$ cat config.mk
export PLATFORM = asap7
export DESIGN_NAME = ws_frame_sequencer
export DESIGN_NICKNAME = d
export VERILOG_FILES = /design/src/rtl/ws_pkg.sv /design/src/rtl/ws_pixel_map.sv /design/src/rtl/ws_frame_sequencer.sv
export SDC_FILE = /design/constraint.sdc
export NUM_CORES = 1
export LEC_CHECK = 0
export BUFFER_PORTS_ARGS = -buffer_cell BUFx3_ASAP7_75t_R
export CAP_MARGIN = 20
export CORE_MARGIN = 2.5
export CORE_UTILIZATION = 59
export CORNER = TC
export CTS_CLUSTER_SIZE = 8
export DETAILED_ROUTE_END_ITERATION = 10
export PLACE_DENSITY = 0.83
export SLEW_MARGIN = 20
export SYNTH_ARGS = -nofsm -noshare
export SYNTH_HDL_FRONTEND = slang
export SYNTH_HIERARCHICAL = 1
export SYNTH_MINIMUM_KEEP_SIZE = 0
export SYNTH_SLANG_ARGS = --single-unit
$ cat constraint.sdc
# times in ps, capacitances in fF
create_clock -name clk -period 430 [get_ports clk]
set_clock_uncertainty 20 [all_clocks]
set_input_delay 86 -clock clk [delete_from_list [all_inputs] [get_ports clk]]
set_output_delay 86 -clock clk [all_outputs]
set_load 1 [all_outputs]
$ cat src/rtl/ws_pkg.sv
// Shared types and constants for the WS2812 binary-clock frame sequencer.
package ws_pkg;

    localparam int unsigned WS_NUM_COLS = 4;
    localparam int unsigned WS_NUM_ROWS = 4;
    localparam int unsigned WS_NUM_PIX  = WS_NUM_COLS * WS_NUM_ROWS;

    // Pixel word in WS2812 wire order: green, red, blue.
    typedef logic [23:0] grb_t;

    localparam grb_t WS_ON_COLOUR  = 24'h00_40_00;
    localparam grb_t WS_OFF_COLOUR = 24'h00_00_04;

    typedef enum logic [2:0] {
        StIdle,
        StLoad,
        StSend,
        StDrain,
        StLatch
    } ws_state_e;

endpackage

$ cat src/rtl/ws_pixel_map.sv
// Combinational pixel lookup: strip index + digit snapshot -> GRB word.
// Column 0 is the most significant digit; row 0 is the digit LSB. With
// SERPENTINE set, odd columns run in the opposite direction along the strip.
// NUM_COLS and NUM_ROWS must be powers of two so the index splits into fields.
module ws_pixel_map
    import ws_pkg::*;
#(
    parameter int unsigned NUM_COLS   = WS_NUM_COLS,
    parameter int unsigned NUM_ROWS   = WS_NUM_ROWS,
    parameter grb_t        ON_COLOUR  = WS_ON_COLOUR,
    parameter grb_t        OFF_COLOUR = WS_OFF_COLOUR,
    parameter bit          SERPENTINE = 1'b1
) (
    input  logic [$clog2(NUM_COLS*NUM_ROWS)-1:0] idx_i,
    input  logic [NUM_COLS*NUM_ROWS-1:0]         snap_i,
    output logic [23:0]                          pix_data_o
);

    localparam int unsigned IdxW = $clog2(NUM_COLS * NUM_ROWS);
    localparam int unsigned RowW = $clog2(NUM_ROWS);
    localparam int unsigned ColW = $clog2(NUM_COLS);

    logic [ColW-1:0] col;
    logic [RowW-1:0] row;
    logic [RowW-1:0] row_eff;
    logic [IdxW-1:0] bit_idx;

    // Split the index, fold the serpentine direction and pick the snapshot bit.
    always_comb begin
        col     = idx_i[IdxW-1:RowW];
        row     = idx_i[RowW-1:0];
        // ~row == NUM_ROWS-1-row for a power-of-two row count.
        row_eff = (SERPENTINE && col[0]) ? ~row : row;
        // Column 0 lives in the top digit field, hence the inverted column.
        bit_idx = {~col, row_eff};
        pix_data_o = snap_i[bit_idx] ? ON_COLOUR : OFF_COLOUR;
    end

endmodule

$ cat src/rtl/ws_frame_sequencer.sv
// Sequences one refresh of the 4x4 WS2812 binary-clock matrix: snapshots the
// digits, streams one GRB word per pixel over valid/ready, waits for the
// serializer to drain, then holds the latch gap before reporting frame_done.
module ws_frame_sequencer
    import ws_pkg::*;
#(
    parameter int unsigned NUM_COLS     = WS_NUM_COLS,
    parameter int unsigned NUM_ROWS     = WS_NUM_ROWS,
    parameter grb_t        ON_COLOUR    = WS_ON_COLOUR,
    parameter grb_t        OFF_COLOUR   = WS_OFF_COLOUR,
    parameter bit          SERPENTINE   = 1'b1,
    parameter int unsigned LATCH_CYCLES = 600
) (
    input  logic                         clk,
    input  logic                         reset,
    input  logic                         frame_req,
    input  logic [NUM_COLS*NUM_ROWS-1:0] digits,
    output logic [23:0]                  pix_data,
    output logic                         pix_valid,
    input  logic                         pix_ready,
    input  logic                         tx_idle,
    output logic                         busy,
    output logic                         frame_done
);

    localparam int unsigned NumPix = NUM_COLS * NUM_ROWS;
    localparam int unsigned IdxW   = $clog2(NumPix);
    localparam int unsigned CntW   = $clog2(LATCH_CYCLES + 1);

    localparam logic [IdxW-1:0] LastIdx   = IdxW'(NumPix - 1);
    localparam logic [CntW-1:0] LatchLoad = CntW'(LATCH_CYCLES - 1);

    ws_state_e             state_q, state_d;
    logic [NumPix-1:0]     snap_q, snap_d;
    logic [IdxW-1:0]       idx_q, idx_d;
    logic [CntW-1:0]       cnt_q, cnt_d;
    logic                  pend_q, pend_d;
    logic [23:0]           pix_data_q, pix_data_d;
    logic                  pix_valid_q, pix_valid_d;

    logic                  start;
    logic                  xfer;
    logic                  last;
    logic [IdxW-1:0]       map_idx;
    logic [23:0]           map_word;

    assign start = (state_q == StIdle) && (frame_req || pend_q);
    assign xfer  = pix_valid_q && pix_ready;
    assign last  = (idx_q == LastIdx);

    // In SEND the lookup runs one pixel ahead so the next word is ready on
    // the cycle after a transfer; in LOAD it fetches the current pixel.
    assign map_idx = (state_q == StSend) ? idx_q + 1'b1 : idx_q;

    ws_pixel_map #(
        .NUM_COLS   (NUM_COLS),
        .NUM_ROWS   (NUM_ROWS),
        .ON_COLOUR  (ON_COLOUR),
        .OFF_COLOUR (OFF_COLOUR),
        .SERPENTINE (SERPENTINE)
    ) u_pixel_map (
        .idx_i      (map_idx),
        .snap_i     (snap_q),
        .pix_data_o (map_word)
    );

    // State register.
    always_ff @(posedge clk or posedge reset) begin
        if (reset) begin
            state_q <= StIdle;
        end else begin
            state_q <= state_d;
        end
    end

    // Next-state logic.
    always_comb begin
        state_d = state_q;
        unique case (state_q)
            StIdle:  if (start) state_d = StLoad;
            StLoad:  state_d = StSend;
            StSend:  if (xfer && last) state_d = StDrain;
            StDrain: if (tx_idle) state_d = StLatch;
            StLatch: if (cnt_q == '0) state_d = StIdle;
            default: state_d = StIdle;
        endcase
    end

    // Datapath registers: snapshot, index, latch counter, pending flag, pixel port.
    always_ff @(posedge clk or posedge reset) begin
        if (reset) begin
            snap_q      <= '0;
            idx_q       <= '0;
            cnt_q       <= '0;
            pend_q      <= 1'b0;
            pix_data_q  <= '0;
            pix_valid_q <= 1'b0;
        end else begin
            snap_q      <= snap_d;
            idx_q       <= idx_d;
            cnt_q       <= cnt_d;
            pend_q      <= pend_d;
            pix_data_q  <= pix_data_d;
            pix_valid_q <= pix_valid_d;
        end
    end

    // Datapath next-state: requests outside IDLE collapse into one pending frame.
    always_comb begin
        snap_d      = snap_q;
        idx_d       = idx_q;
        cnt_d       = cnt_q;
        pend_d      = pend_q | frame_req;
        pix_data_d  = pix_data_q;
        pix_valid_d = pix_valid_q;
        case (state_q)
            StIdle: begin
                if (start) begin
                    snap_d = digits;
                    idx_d  = '0;
                    pend_d = 1'b0;
                end
            end
            StLoad: begin
                pix_data_d  = map_word;
                pix_valid_d = 1'b1;
            end
            StSend: begin
                if (xfer) begin
                    if (last) begin
                        pix_valid_d = 1'b0;
                    end else begin
                        idx_d      = idx_q + 1'b1;
                        pix_data_d = map_word;
                    end
                end
            end
            StDrain: begin
                if (tx_idle) cnt_d = LatchLoad;
            end
            StLatch: begin
                if (cnt_q != '0) cnt_d = cnt_q - 1'b1;
            end
            default: ;
        endcase
    end

    // Outputs.
    always_comb begin
        busy       = (state_q != StIdle);
        frame_done = (state_q == StLatch) && (cnt_q == '0);
        pix_data   = pix_data_q;
        pix_valid  = pix_valid_q;
    end

endmodule

$ cat asap7_excerpts/config.mk
# From asap7/config.mk (excerpt)
# A value set with ?= is a default, which the design's own settings replace.
export DONT_USE_CELLS          = *x1p*_ASAP7* *xp*_ASAP7*
export DONT_USE_CELLS          += SDF* ICG*
export IO_PLACER_H             ?= M4
export IO_PLACER_V             ?= M5
export PLACE_DENSITY ?= 0.60
export MIN_ROUTING_LAYER       ?= M2
export MIN_CLK_ROUTING_LAYER   ?= M4
export MAX_ROUTING_LAYER       ?= M7
$ cat asap7_excerpts/tech.lef
# From asap7/lef/asap7_tech_1x_201209.lef (excerpt)
LAYER M2
  TYPE ROUTING ;
  DIRECTION HORIZONTAL ;
  WIDTH 0.018 ;
  PITCH 0.045 0.036 ;
END M2
LAYER M3
  TYPE ROUTING ;
  DIRECTION VERTICAL ;
  PITCH 0.036 ;
  WIDTH 0.018 ;
END M3
LAYER M4
  TYPE ROUTING ;
  DIRECTION HORIZONTAL ;
  PITCH 0.048 ;
  WIDTH 0.024 ;
END M4
LAYER M5
  TYPE ROUTING ;
  DIRECTION VERTICAL ;
  PITCH 0.048 ;
  WIDTH 0.024 ;
END M5
LAYER M6
  TYPE ROUTING ;
  DIRECTION HORIZONTAL ;
  PITCH 0.064 ;
  WIDTH 0.032 ;
END M6
LAYER M7
  TYPE ROUTING ;
  DIRECTION VERTICAL ;
  PITCH 0.064 ;
  WIDTH 0.032 ;
  TYPE ROUTING ;
  DIRECTION VERTICAL ;
END M7
# From asap7/lef/asap7sc7p5t_28_R_1x_220121a.lef (excerpt)
SITE asap7sc7p5t
  CLASS CORE ;
  SIZE 0.054 BY 0.270 ;
END asap7sc7p5t
$ cat asap7_excerpts/setRC.tcl
# From asap7/setRC.tcl (excerpt)
# Resistance in kohm and capacitance in fF, per um of wire. Final timing uses extracted values instead.
set_layer_rc -layer M2 -resistance 4.62311E-02 -capacitance 1.84542E-01
set_layer_rc -layer M3 -resistance 3.63251E-02 -capacitance 1.53955E-01
set_layer_rc -layer M4 -resistance 2.03083E-02 -capacitance 1.89434E-01
set_layer_rc -layer M5 -resistance 1.93005E-02 -capacitance 1.71593E-01
set_layer_rc -layer M6 -resistance 1.18619E-02 -capacitance 1.76146E-01
set_layer_rc -layer M7 -resistance 1.25311E-02 -capacitance 1.47030E-01
set_wire_rc -signal -resistance 3.23151E-02 -capacitance 1.73323E-01
set_wire_rc -clock -resistance 5.13971E-02 -capacitance 1.44549E-01
$ cat asap7_excerpts/cells.lib
/* An excerpt, not the whole library; the values are those that the flow read. Cells: for some kinds
   of gate, the type with the most instances after synthesis (run 1). Some cells of the worst setup
   path after layout (run 1) are included. Delay tables are given for some arcs of that path.
   Further tables are examples, with their first few index points only. Units and nominal
   conditions, the same in each file, are given once. Everything else is left out. */
/* asap7/lib/NLDM/asap7sc7p5t_INVBUF_RVT_TT_nldm_220122.lib.gz */
library (asap7sc7p5t_INVBUF_RVT_TT_nldm_211120) {
  delay_model : table_lookup;
  capacitive_load_unit (1,ff);
  leakage_power_unit : "1pW";
  time_unit : "1ps";
  voltage_unit : "1V";
  input_threshold_pct_fall : 50;
  input_threshold_pct_rise : 50;
  nom_temperature : 25;
  nom_voltage : 0.7;
  output_threshold_pct_fall : 50;
  output_threshold_pct_rise : 50;
  slew_lower_threshold_pct_fall : 10;
  slew_lower_threshold_pct_rise : 10;
  slew_upper_threshold_pct_fall : 90;
  slew_upper_threshold_pct_rise : 90;
  operating_conditions (PVT_0P7V_25C) {
    process : 1;
    temperature : 25;
    voltage : 0.7;
  }
  lu_table_template (delay_template_7x7_x1) {
    variable_1 : input_net_transition;
    variable_2 : total_output_net_capacitance;
  }
  cell (BUFx3_ASAP7_75t_R) {
    area : 0.08748;
    pin (Y) {
      direction : output;
      function : "A";
      timing () {
        related_pin : "A";
        timing_sense : positive_unate;
        timing_type : combinational;
        cell_rise (delay_template_7x7_x1) {
          index_1 ("5, 10, 20, 40, 80, 160, 320");
          index_2 ("1.44, 2.88, 5.76, 11.52, 23.04, 46.08, 92.16");
          values ( \
            "15.3359, 17.743, 21.9643, 29.8402, 45.2127, 75.7325, 136.685", \
            "17.108, 19.5031, 23.7218, 31.6066, 46.9681, 77.5072, 138.462", \
            "20.3993, 22.7706, 26.961, 34.7612, 50.1283, 80.6707, 141.619", \
            "25.6271, 28.069, 32.3295, 40.228, 55.5787, 85.9752, 146.954", \
            "32.6833, 35.2581, 39.5581, 47.4627, 62.842, 93.3083, 154.336", \
            "41.9449, 44.8229, 49.3642, 57.2867, 72.6131, 103.187, 164.469", \
            "53.6869, 56.99, 62.0785, 70.2437, 85.4655, 115.86, 176.886" \
          );
        }
      }
    }
    pin (A) {
      direction : input;
      capacitance : 0.62959;
      rise_capacitance : 0.62959;
      fall_capacitance : 0.629566;
    }
  }
  cell (INVx1_ASAP7_75t_R) {
    area : 0.04374;
    leakage_power () {
      value : 51.1588;
    }
    pin (Y) {
      direction : output;
      function : "!A";
    }
    pin (A) {
      direction : input;
      capacitance : 0.619928;
      rise_capacitance : 0.619928;
      fall_capacitance : 0.619647;
    }
  }
}
/* asap7/lib/NLDM/asap7sc7p5t_OA_RVT_TT_nldm_211120.lib.gz */
library (asap7sc7p5t_OA_RVT_TT_nldm_211120) {
  power_lut_template (power_template_7x7_x1) {
    variable_1 : input_transition_time;
    variable_2 : total_output_net_capacitance;
  }
  cell (OA21x2_ASAP7_75t_R) {
    area : 0.10206;
    leakage_power () {
      value : 177.822;
    }
    pin (Y) {
      direction : output;
      function : "(A1 * B) + (A2 * B)";
      internal_power () {
        related_pin : "B";
        when : "(!A1 * A2)";
        rise_power (power_template_7x7_x1) {
          index_1 ("5, 10");
          index_2 ("1.44, 2.88, 5.76");
          values ( \
            "0.171632, 0.179926, 0.188341", \
            "0.167973, 0.176017, 0.184647" \
          );
        }
      }
    }
    pin (A1) {
      direction : input;
      capacitance : 0.554684;
      rise_capacitance : 0.547145;
      fall_capacitance : 0.554684;
    }
    pin (A2) {
      direction : input;
      capacitance : 0.584891;
      rise_capacitance : 0.583924;
      fall_capacitance : 0.584891;
    }
    pin (B) {
      direction : input;
      capacitance : 0.572654;
      rise_capacitance : 0.572654;
      fall_capacitance : 0.565111;
    }
  }
}
/* asap7/lib/NLDM/asap7sc7p5t_SEQ_RVT_TT_nldm_220123.lib */
library (asap7sc7p5t_SEQ_RVT_TT_nldm_220123) {
  lu_table_template (delay_template_7x7) {
    variable_1 : input_net_transition;
    variable_2 : total_output_net_capacitance;
  }
  power_lut_template (passive_power_template_7x1) {
    variable_1 : input_transition_time;
  }
  cell (DFFASRHQNx1_ASAP7_75t_R) {
    area : 0.37908;
    leakage_power () {
      value : 288.555;
    }
    pin (QN) {
      direction : output;
      function : "IQN";
      timing () {
        related_pin : "CLK";
        timing_sense : non_unate;
        timing_type : rising_edge;
        cell_rise (delay_template_7x7) {
          index_1 ("5, 10, 20, 40, 80, 160, 320");
          index_2 ("0.72, 1.44, 2.88, 5.76, 11.52, 23.04, 46.08");
          values ( \
            "51.286, 56.4726, 65.0016, 79.1087, 103.387, 149.391, 240.437", \
            "53.0107, 58.1956, 66.7304, 80.8384, 105.117, 151.12, 242.151", \
            "56.3661, 61.5683, 70.0939, 84.197, 108.496, 154.343, 245.679", \
            "61.9452, 67.1315, 75.668, 89.7751, 114.05, 160.054, 251.087", \
            "69.8395, 75.034, 83.5705, 97.6775, 121.97, 167.944, 259.157", \
            "80.5917, 85.7686, 94.3048, 108.414, 132.658, 178.637, 269.669", \
            "94.6007, 99.7828, 108.309, 122.414, 146.703, 192.672, 283.54" \
          );
        }
      }
    }
    pin (CLK) {
      direction : input;
      capacitance : 0.462899;
      rise_capacitance : 0.462899;
      fall_capacitance : 0.461096;
      internal_power () {
        when : "(!D * !RESETN * !SETN * !QN)";
        rise_power (passive_power_template_7x1) {
          index_1 ("5, 10, 20");
          values ( \
            "0.267014, 0.264108, 0.259228" \
          );
        }
      }
    }
    pin (D) {
      direction : input;
      capacitance : 0.561679;
      rise_capacitance : 0.561679;
      fall_capacitance : 0.558755;
    }
    pin (RESETN) {
      direction : input;
      capacitance : 0.73979;
      rise_capacitance : 0.73979;
      fall_capacitance : 0.737324;
    }
    pin (SETN) {
      direction : input;
      capacitance : 1.07945;
      rise_capacitance : 1.07724;
      fall_capacitance : 1.07945;
    }
    ff (IQN,IQNN) {
      clear : "!SETN";
      clocked_on : "CLK";
      next_state : "!D";
      preset : "!RESETN";
    }
  }
}
/* asap7/lib/NLDM/asap7sc7p5t_SIMPLE_RVT_TT_nldm_211120.lib.gz */
library (asap7sc7p5t_SIMPLE_RVT_TT_nldm_211120) {
  lu_table_template (delay_template_7x7_x1) {
    variable_1 : input_net_transition;
    variable_2 : total_output_net_capacitance;
  }
  cell (AND3x1_ASAP7_75t_R) {
    area : 0.08748;
    pin (Y) {
      direction : output;
      function : "(A * B * C)";
      timing () {
        related_pin : "C";
        timing_sense : positive_unate;
        timing_type : combinational;
        cell_rise (delay_template_7x7_x1) {
          index_1 ("5, 10, 20, 40, 80, 160, 320");
          index_2 ("0.72, 1.44, 2.88, 5.76, 11.52, 23.04, 46.08");
          values ( \
            "23.3016, 27.0503, 33.5195, 45.324, 68.1895, 113.614, 204.341", \
            "24.2844, 28.0267, 34.4878, 46.3021, 69.1707, 114.61, 205.326", \
            "26.0358, 29.7683, 36.2138, 48.0218, 70.8849, 116.319, 207.043", \
            "28.9377, 32.7618, 39.3041, 51.1692, 74.0579, 119.489, 210.214", \
            "33.3822, 37.2865, 43.9505, 56.0574, 79.0223, 124.483, 215.224", \
            "39.6781, 43.7865, 50.6245, 62.7533, 85.8418, 131.498, 222.377", \
            "48.1156, 52.6303, 59.9047, 72.4038, 95.6326, 141.312, 232.267" \
          );
        }
      }
    }
    pin (A) {
      direction : input;
      capacitance : 0.589755;
      rise_capacitance : 0.589102;
      fall_capacitance : 0.589755;
    }
    pin (B) {
      direction : input;
      capacitance : 0.553015;
      rise_capacitance : 0.553015;
      fall_capacitance : 0.541101;
    }
    pin (C) {
      direction : input;
      capacitance : 0.55229;
      rise_capacitance : 0.55229;
      fall_capacitance : 0.539277;
    }
  }
  cell (NAND2x1_ASAP7_75t_R) {
    area : 0.08748;
    leakage_power () {
      value : 91.2355;
    }
    pin (Y) {
      direction : output;
      function : "(!A) + (!B)";
    }
    pin (A) {
      direction : input;
      capacitance : 0.990183;
      rise_capacitance : 0.990183;
      fall_capacitance : 0.953971;
    }
    pin (B) {
      direction : input;
      capacitance : 0.990331;
      rise_capacitance : 0.988843;
      fall_capacitance : 0.990331;
    }
  }
}
# Yosys cells after proc, flatten, opt, wreduce, memory -nomap -nowiden
# Cells that the tools add are included.
totals:
  in_bits: 21
  output_inout_bits: 27
  regBits: 59
op_classes:
  n_lt_le_gt_ge: 1
  n_eq_ne: 13
  n_bitwise: 3
  n_reduce_logical: 18
  n_mux: 25
  n_addsub: 2
op_table:
  columns: ["cell", "n"]
  rows:
  - ["$mux W24", 2]
  - ["$pmux W24 S2", 1]
  - ["$mux W10", 2]
  - ["$pmux W10 S2", 1]
  - ["$mux W4", 4]
  - ["$mux W15", 1]
  - ["$pmux W3 S5", 1]
  - ["$ne A2 B2 Y1 const B", 7]
  - ["$mux W3", 4]
  - ["$logic_not A10 Y1", 1]
  - ["$reduce_bool A10 Y1", 1]
  - ["$sub A10 B1 Y10 const B", 1]
  - ["$reduce_and A3 Y1", 3]
  - ["$pmux W4 S2", 1]
  - ["$reduce_and A4 Y1", 2]
  - ["$eq A3 B2 Y1 const B", 2]
  - ["$reduce_bool A2 Y1", 3]
  - ["$lt A4 B5 Y1 const B", 1]
  - ["$mux W1", 5]
  - ["$add A4 B1 Y4 const B", 1]
  - ["$bmux W1 S4", 1]
  - ["$eq A4 B4 Y1 const B", 1]
  - ["$logic_and A1 B1 Y1", 4]
  - ["$not A2 Y2", 2]
  - ["other kinds (10)", 10]

# Longest topological paths before layout
# Gate-level depths: netlist (run 1).
logic_depth:
  ltp_word: 10
  mapped_depth: 11
  ltp_nobuf: 8

# Modules after synthesis
# Netlist (run 1), hierarchy kept.
by_module_without_submodules:
  columns: ["module", "area_each_um2", "seq_area_each_um2", "n_inst", "cells_each"]
  rows:
  - ["ws_frame_sequencer", 42.880, 22.366, 1, 301]
  - ["ws_pixel_map", 5.074, 0.000, 1, 58]

# Least setup slack after synthesis (run 1)
# Ideal clock, no wire load.
synth_path:
  kind: "reg-to-reg"
  startpoint: "register state_q[2]"
  endpoint: "register pix_data_q[2], in the netlist pix_data[2]"
  n_path_buf: 3
  stages_incl_launch_ff: 11
  synth_period_minus_slack_ps: 359.6
  slack_ps: 70.4
  arrival_time_ps: 331.3
  setup_ps: 8.3
  cell_sequence: "DFFASRHQNx1 > BUFx2 > NAND2x1 > OR2x2 > XNOR2x2 > BUFx6f > BUFx12f > OA211x2 > OR3x1 > AO22x2 > OA21x2"
synth_between:
  elab_chain_len: 10
  elab_cells_between_ends: 16
  classes_between: "eq/ne: 4; mux: 8; bitwise: 2; reduce/logical: 2"
synth_rtl:
  columns: ["element", "line_no", "rtl"]
  rows:
  - ["from (decl)", "ws_frame_sequencer.sv:33", "ws_state_e state_q, state_d;"]
  - ["from (signal assigned)", "ws_frame_sequencer.sv:70", "state_q <= StIdle;"]
  - ["from (signal assigned)", "ws_frame_sequencer.sv:72", "state_q <= state_d;"]
  - ["$eq A3 B2 Y1 *", "ws_frame_sequencer.sv:53", "assign map_idx = (state_q == StSend) ? idx_q + 1'b1 : idx_q;"]
  - ["$mux W4 *", "ws_frame_sequencer.sv:53", null]
  - ["via map_idx[0]", "ws_frame_sequencer.sv:44", "logic [IdxW-1:0] map_idx;"]
  - ["$not A2 Y2", "ws_pixel_map.sv:33", "row_eff = (SERPENTINE && col[0]) ? ~row : row;"]
  - ["$mux W2 *", "ws_pixel_map.sv:33", null]
  - ["$bmux W1 S4 *", "ws_pixel_map.sv:36", "pix_data_o = snap_i[bit_idx] ? ON_COLOUR : OFF_COLOUR;"]
  - ["$mux W1 (not written as such) *", "ws_pixel_map.sv:36", null]
  - ["$mux W15 *", "ws_pixel_map.sv:36", null]
  - ["via map_word[2]", "ws_frame_sequencer.sv:45", "logic [23:0] map_word;"]
  - ["$mux W24", "ws_frame_sequencer.sv:130", "if (last) begin"]
  - ["$mux W24", "ws_frame_sequencer.sv:129", "if (xfer) begin"]
  - ["$pmux W24 S2 *", "ws_frame_sequencer.sv:116", "case (state_q)"]
  - ["to (signal assigned)", "ws_frame_sequencer.sv:103", "pix_data_q <= pix_data_d;"]
  - ["to (decl)", "ws_frame_sequencer.sv:38", "logic [23:0] pix_data_q, pix_data_d;"]
# Mark *: on every way through the listed nets, which the timed path passes. The rest lies on a longest branch. The select of a mux whose other input is x is not followed.
# A chain may end at the register's enable or synchronous reset.

# Final worst setup path (run 1)
layout_path:
  startpoint: "register cnt_q[0]"
  endpoint: "output port frame_done"
layout_between:
  elab_chain_len: 2
layout_rtl:
  columns: ["element", "line_no", "rtl"]
  rows:
  - ["from (decl)", "ws_frame_sequencer.sv:36", "logic [CntW-1:0] cnt_q, cnt_d;"]
  - ["from (signal assigned)", "ws_frame_sequencer.sv:101", "cnt_q <= cnt_d;"]
  - ["$logic_not A10 Y1", "ws_frame_sequencer.sv:151", "frame_done = (state_q == StLatch) && (cnt_q == '0);"]
  - ["$logic_and A1 B1 Y1", "ws_frame_sequencer.sv:151", null]
  - ["to (decl)", "ws_frame_sequencer.sv:23", "output logic frame_done"]
# Every way passes these cells.

# The excerpt's cells in the synthesized netlist (run 1)
synth_cell_usage:
  columns: ["cell_type", "n", "total_area_um2"]
  rows:
  - ["INVx1", 71, 3.106]
  - ["DFFASRHQNx1", 59, 22.366]
  - ["OA21x2", 49, 5.001]
  - ["NAND2x1", 39, 3.412]
  - ["AND3x1", 6, 0.525]
  - ["BUFx3", 1, 0.087]
  - ["types not in the excerpt (24)", 134, 13.457]
  - ["all cells", 359, 47.954]

# Worst setup path after layout (run 1), arc by arc
# With extracted wires. A load is pins plus wire; the timer also models wire resistance, so a delay can differ from the table's value at that load.
layout_launch:
  kind: "reg-to-output"
  launch_clock_arrival_ps: 59.6
layout_path_arcs:
  columns: ["cell_type", "arc", "edge_in_out", "input_wire_delay_ps", "in_slew_ps", "fanout", "output_load_fF", "arc_delay_ps", "t_out_ps"]
  rows:
  - ["DFFASRHQNx1", "CLK->QN", "rise->rise", 0.0, 28.4, 5, 3.47, 75.2, 134.8]
  - ["AND4x1", "A->Y", "rise->rise", 0.4, 45.2, 6, 4.60, 54.5, 189.7]
  - ["AND3x1", "B->Y", "rise->rise", 0.8, 49.8, 3, 2.33, 39.5, 229.9]
  - ["AND3x1", "C->Y", "rise->rise", 0.3, 27.6, 1, 0.78, 27.4, 257.6]
  - ["BUFx3", "A->Y", "rise->rise", 0.1, 13.8, 1, 1.23, 18.0, 275.6]
layout_capture:
  arrival_time_ps: 275.8
  t_required_ps: 324.0
  slack_ps: 48.2

==> summary.txt, run 1 <==
Layout
  – Final Instance Area: 56.2 sq um
  – Fillcell total: 406
  – Antenna diodes: 0
  – Commonest non-fill, non-tap cells in the layout: 70 x INVx1, 59 x DFFASRHQNx1, 59 x TIEHIx1, 49 x OA21x2, 49 x BUFx3
  – Nets: 486
  – Fin cells: 533
  – Commonest non-fill, non-tap cell in the layout: INVx1
  – Area Growth Syn to Fin: 17.2%
  – Share of layout cells above drive strength 1: 0.358

Clocking
  – Num CTS Buffers: 9
  – Clk Tree Root Cell: BUFx2
  – CTS hold repair buffers: 0
  – H-tree depth: 3
  – Worst-Skew Late Latency: 61 ps
  – CTS tree: built
  – CTS max path bufs: 2
  – Post-CTS Setup Inserts: 0
  – Clock sinks: 59
  – Clock transition at the registers of the reported paths: 30 ps
  – Cts repair resizes: 0

Drt
  – First-pass iteration count of the detailed router: 4
  – DR vias: 3089
  – Final wirelength: 804 um
  – Iteration-0 DRC Markers: ~140
  – Post-route DRC: 0
  – Vias per cell: 5.80
  – Routed Antenna Nets: 0
  – Avg WL per Cell: 1.51 um

Floorplan
  – Die area: a little under 200 sq um
  – IO Pins: 48
  – Die Span X: 14.0 um
  – Row count: 32
  – Die Ht: between 10 and 15 um
  – Initial core utilization: 0.619
  – Core area: 77.4 sq um

Synth
  – Area contributors post-synth: DFFASRHQNx1 47%, OA21x2 10%, NAND2x1 7.1%
  – Synth cell types: 30
  – Adder-cell share of the synthesized area: 0
  – Simple-gate area share of the yosys netlist: 0.188
  – Mean area per synthesized cell: roughly 0.13 sq um
  – Top-area cell type share of the netlist area: 0.466
  – Seq/Total Area, Yosys: 0.466
  – YS warnings: 33
  – Compound-cell area share of the yosys netlist: 0.199
  – Xor/xnor share of the synthesized area: 0.0134
  – Main combinational cell family by area after synthesis: compound AO/OA/AOI/OAI gates
  – Mapped cell area: approximately 48 sq um
  – Synth area leader: DFFASRHQNx1
  – Post-Synthesis Cells: 359
  – Number of synthesized register bits: 59

Timing
  – Fin Hold WS: 19.2 ps
  – Final hold viol count: 0
  – Unrepaired setup endpoints after global routing: no
  – Min Tclk post-route: 382 ps
  – Final-report setup violation count: 0
  – Worst slew pin tran: between 100 and 150 ps
  – Fmax achieved: 2620 MHz
  – Slew Limit Fails: 0
  – Setup TNS: 0 ps
  – Slew headroom: 0.628
  – Worst setup margin: 48.2 ps
  – Final Cycle Share: 0.888

Status
  – Outcome: completed

Setup path
  – Critical Path End Type: output port
  – Worst EP required: approximately 320 ps
  – Critical Path Fanout Max: 6
  – Crit path DAT: roughly 280 ps
  – Kind of critical path: reg2out
  – Worst setup SP type: flip-flop

Global route
  – Busiest grt layer: M2
  – Total track usage: 0.0512
  – M2 Use GR: 0.115
  – Global-route M4 utilization: 0.0210
  – GRT M3 Usage: 0.0957
  – Congestion Overflow GR: 0
  – Largest net degree at the start of global routing: 60
  – Vias in the first global route: around 2900
  – First-pass GRT wire length: around 1.3 mm

Pwr
  – Worst vdd ir: 1160 uV
  – Leakage: 52.3 nW
  – PD cells: about 4000 mW/mm^2

Min path
  – Worst hold path class: in2async

Place
  – Dpl ws: 73.4 ps
  – Port bufs: 47
  – HPWL after detailed placement: 612 um
  – Placed cell area: ~55 sq um
  – Final GP Congestion: 0.559
  – Dpl cells: 516

Flow run
  – Maxcap violations: 0
metal layers:
layer  routed length (um)  share of wire  vias up
M6                      0              0        0
M1                      -              -     1245
M3                    371           0.46      141
M5                     29          0.036        0
M4                     74          0.092       29
M2                    328           0.41     1674
M7                      0              0        -
cell type report:
class	count	area (sq um)	share of cell area
clock buffer	13	1.05	0.0187
clock inverter	2	0.146	0.00259
inverter	71	3.12	0.0555
multi-input combinational	191	19.2	0.342
sequential	59	22.4	0.398
tap	64	1.87	0.0332
tie	81	3.54	0.0631
timing repair buffer	52	4.90	0.0872
worst max-delay path, cell delays in order (launching register included):
cell and delay, ps:
DFFASRHQNx1 75, AND4x1 55, AND3x1 39, AND3x1 27, BUFx3 18
cells by family (layout without fill, tap and decap cells):
logic type / after synthesis / after routing
flip-flops: 59 / 59
AND/OR/NAND/NOR: 101 / 101
buffers and inverters: 107 / 138
AO/OA/AOI/OAI: 86 / 86
other: 2 / 81
XOR/XNOR: 4 / 4
registers in the layout, indices dropped and copies added (netlist names):
signal	count
pend_q	1
pix_data	24
pix_valid	1
cnt_q	10
state_q	3
idx_q	4
snap_q	16
final timing paths:
kind	depth (start not counted)	slack, ps	from	to
max	4	48	cnt_q[0]	frame_done
min	2	19	reset	snap_q[4]
max reg2reg	6	66	state_q[1]	pix_data[12]
min reg2reg	1	40	cnt_q[9]	cnt_q[9]
max in group asynchronous	4	269	reset	pix_data[20]
min in group clk	2	21	digits[5]	snap_q[5]
synth_stat cells:
cell / count
AND5x1: 1
OAI22x1: 1
TIELOx1: 1
AND3x1: 6
BUFx6f: 5
OA21x2: 49
OAI21x1: 8
BUFx3: 1
XNOR2x2: 3
AO22x1: 3
XOR2x2: 1
OA211x2: 11
NOR2x1: 4
OA22x2: 1
TIEHIx1: 1
NAND2x1: 39
AND4x1: 5
AOI21x1: 3
OR3x1: 10
BUFx2: 29
DFFASRHQNx1: 59
AO21x1: 5
AND2x2: 10
INVx1: 71
BUFx12f: 1
AOI22x1: 2
AO22x2: 1
OA31x2: 2
OR2x2: 22
OR4x1: 4
through the flow:
| step | total power, mW | util |
|---|---|---|
| after CTS | 0.222 | 0.720 |
| after global placement | 0.133 | 0.704 |
| final | 0.223 | 0.726 |
| after floorplan | 0.131 | - |
| after detailed placement | 0.133 | 0.704 |
| after global routing | 0.230 | 0.726 |
power by group:
| part | switching (mW) | total, mW | internal [mW] | leakage, nW |
|---|---|---|---|---|
| combinational | 0.00920 | 0.0140 | 0.00480 | 40.5 |
| sequential | 0.00000000000000000347 | 0.116 | 0.116 | 10.6 |
| clock | 0.0556 | 0.0928 | 0.0372 | 1.21 |
Power figures use the tool's default switching activity.
==> inputs of run 2 (changes only) <==
--- a/config.mk
+++ b/config.mk
@@ -5,14 +5,13 @@
 export SDC_FILE = /design/constraint.sdc
 export NUM_CORES = 1
 export LEC_CHECK = 0
-export BUFFER_PORTS_ARGS = -buffer_cell BUFx3_ASAP7_75t_R
 export CAP_MARGIN = 20
 export CORE_MARGIN = 2.5
-export CORE_UTILIZATION = 59
+export CORE_UTILIZATION = 45
 export CORNER = TC
 export CTS_CLUSTER_SIZE = 8
 export DETAILED_ROUTE_END_ITERATION = 10
-export PLACE_DENSITY = 0.83
+export DONT_BUFFER_PORTS = 1
 export SLEW_MARGIN = 20
 export SYNTH_ARGS = -nofsm -noshare
 export SYNTH_HDL_FRONTEND = slang
==> summary.txt, run 2 (synthesis results as in run 1) <==
Status
  – Outcome: completed

Clocking
  – CTS tree: built
  – Clk Tree Root Cell: BUFx2
  – Post-CTS Setup Inserts: 0
  – Cts repair resizes: 0
  – H-tree depth: 3
  – Num CTS Buffers: 9
  – CTS max path bufs: 2
  – Worst-Skew Late Latency: 62 ps
  – CTS hold repair buffers: 1
  – Clock transition at the registers of the reported paths: 30 ps
  – Clock sinks: 59

Timing
  – Slew headroom: 0.602
  – Setup TNS: 0 ps
  – Fmax achieved: between 2000 and 3000 MHz
  – Final-report setup violation count: 0
  – Final Cycle Share: 0.851
  – Slew Limit Fails: 0
  – Min Tclk post-route: around 370 ps
  – Worst slew pin tran: 127 ps
  – Final hold viol count: 0
  – Fin Hold WS: 6.59 ps
  – Unrepaired setup endpoints after global routing: no

Place
  – HPWL after detailed placement: 593 um
  – Placed cell area: 51.4 sq um
  – Port bufs: 0
  – Final GP Congestion: 0.510

Min path
  – Worst hold path class: in2reg

Setup path
  – Worst EP required: 324 ps
  – Cells along the critical path: AND4x1 > AND3x1 > AND3x1
  – Worst setup SP type: flip-flop
  – Critical Path End Type: output port
  – Critical path's top delay family: simple AND/OR/NAND/NOR gates
  – Critical Path Fanout Max: 6
  – Critical Path Most Common Cell: AND3x1
  – Slowest-stage cell, CP: DFFASRHQNx1
  – Kind of critical path: reg2out
  – Worst stage delay on the critical path: between 70 and 80 ps
  – Buf/Inv on CP: 0
  – Crit path DAT: ~260 ps

Floorplan
  – Die Ht: between 15 and 20 um
  – IO Pins: 48
  – Initial core utilization: 0.468
  – Core area: 102 sq um
  – Die area: 235 sq um
  – Row count: 37
  – Die Span X: ~15 um

Global route
  – Congestion Overflow GR: 0
  – Largest net degree at the start of global routing: between 40 and 50
  – Vias in the first global route: between 2000 and 3000
  – First-pass GRT wire length: 1.27 mm
  – Total track usage: 0.0420

Drt
  – Iteration-0 DRC Markers: 65
  – DR WL M3: 353 um
  – Final wirelength: 797 um
  – Routed Antenna Nets: 0
  – Avg WL per Cell: 1.56 um
  – Highest metal used: M5
  – Wl on M2: 342 um
  – First-pass iteration count of the detailed router: 4
  – WL M4: 66 um
  – Post-route DRC: 0
  – Vias per cell: around 5.7
  – DR vias: between 2000 and 3000

Layout
  – Commonest non-fill, non-tap cells in the layout: 70 x INVx1, 59 x DFFASRHQNx1, 59 x TIEHIx1, 49 x OA21x2, 39 x NAND2x1
  – Core Util, Final: 0.526
  – Antenna diodes: 0
  – Fillcell total: 532
  – Number of flip-flops in the largest register: 24
  – Final Instance Area: 53.9 sq um
  – Commonest non-fill, non-tap cell in the layout: INVx1
  – Area Growth Syn to Fin: 12.3%
  – Share of layout cells above drive strength 1: 0.311
  – Nets: 454

Pwr
  – PD cells: 4440 mW/mm^2
  – Leakage: 46.5 nW
  – Worst vdd ir: 1520 uV

Flow run
  – Maxcap violations: 0
[run 2: cell count changes in the layout (fill, tap and decap cells not counted)]
| cell | previous run | this run |
|---|---|---|
| BUFx3 | 49 | 3 |
| BUFx2 | 12 | 23 |
| BUFx10 | 0 | 2 |
| BUFx12f | 0 | 1 |
| BUFx6f | 2 | 1 |
| INVx4 | 0 | 1 |
[run 2: cell type report]
type	instances	area [sq um]	area share
clock buffers	12	1.24	0.0230
clock inverters	3	0.233	0.00433
inverters	71	3.12	0.0579
multi-input cells	191	19.2	0.356
flip-flops and latches	59	22.4	0.415
well taps	74	2.16	0.0401
tie cells	81	3.54	0.0658
repair buffers	20	2.01	0.0373
[run 2: metrics by stage]
step	setup WS (ps)	cells	total power, mW
after floorplan	70.4	438	0.131
after global placement	101	480	0.128
after detailed placement	98.7	482	0.130
after CTS	60.0	498	0.239
after global routing	49.0	511	0.247
final	64.0	511	0.239
[run 2: worst reg2reg max path: stages (launching register included)]
cell	delay, ps
DFFASRHQNx1	68
NAND2x1	24
OR2x2	28
XNOR2x2	59
NAND2x1	20
OA211x2	30
OA31x2	29
AO22x2	24
OA21x2	20
[run 2: layer usage]
| layer | vias up | track usage |
|---|---|---|
| M7 | - | 0 |
| M6 | 0 | 0 |
| M5 | 0 | 0.0199 |
| M4 | 28 | 0.0183 |
| M3 | 112 | 0.0741 |
| M2 | 1571 | 0.0949 |
| M1 | 1181 | - |
[run 2: worst paths after layout]
check / startpoint / end / slack, ps / cells after the start
max in group asynchronous: reset / pix_data[22] / 299 / 3
hold / removal: digits[5] / snap_q[5] / 7 / 1
setup reg to reg: state_q[2] / pix_data[2] / 91 / 8
setup / recovery: cnt_q[1] / frame_done / 64 / 3
min in group asynchronous: reset / cnt_q[2] / 16 / 2
hold reg to reg: cnt_q[9] / cnt_q[9] / 39 / 1
[run 2: power breakdown]
group | leakage [nW] | switching (mW) | internal (mW)
registers | 10.6 | 0.00000000000000000331 | 0.116
clock network | 1.72 | 0.0602 | 0.0509
logic | 34.2 | 0.00869 | 0.00332
total | 46.5 | 0.0689 | 0.170
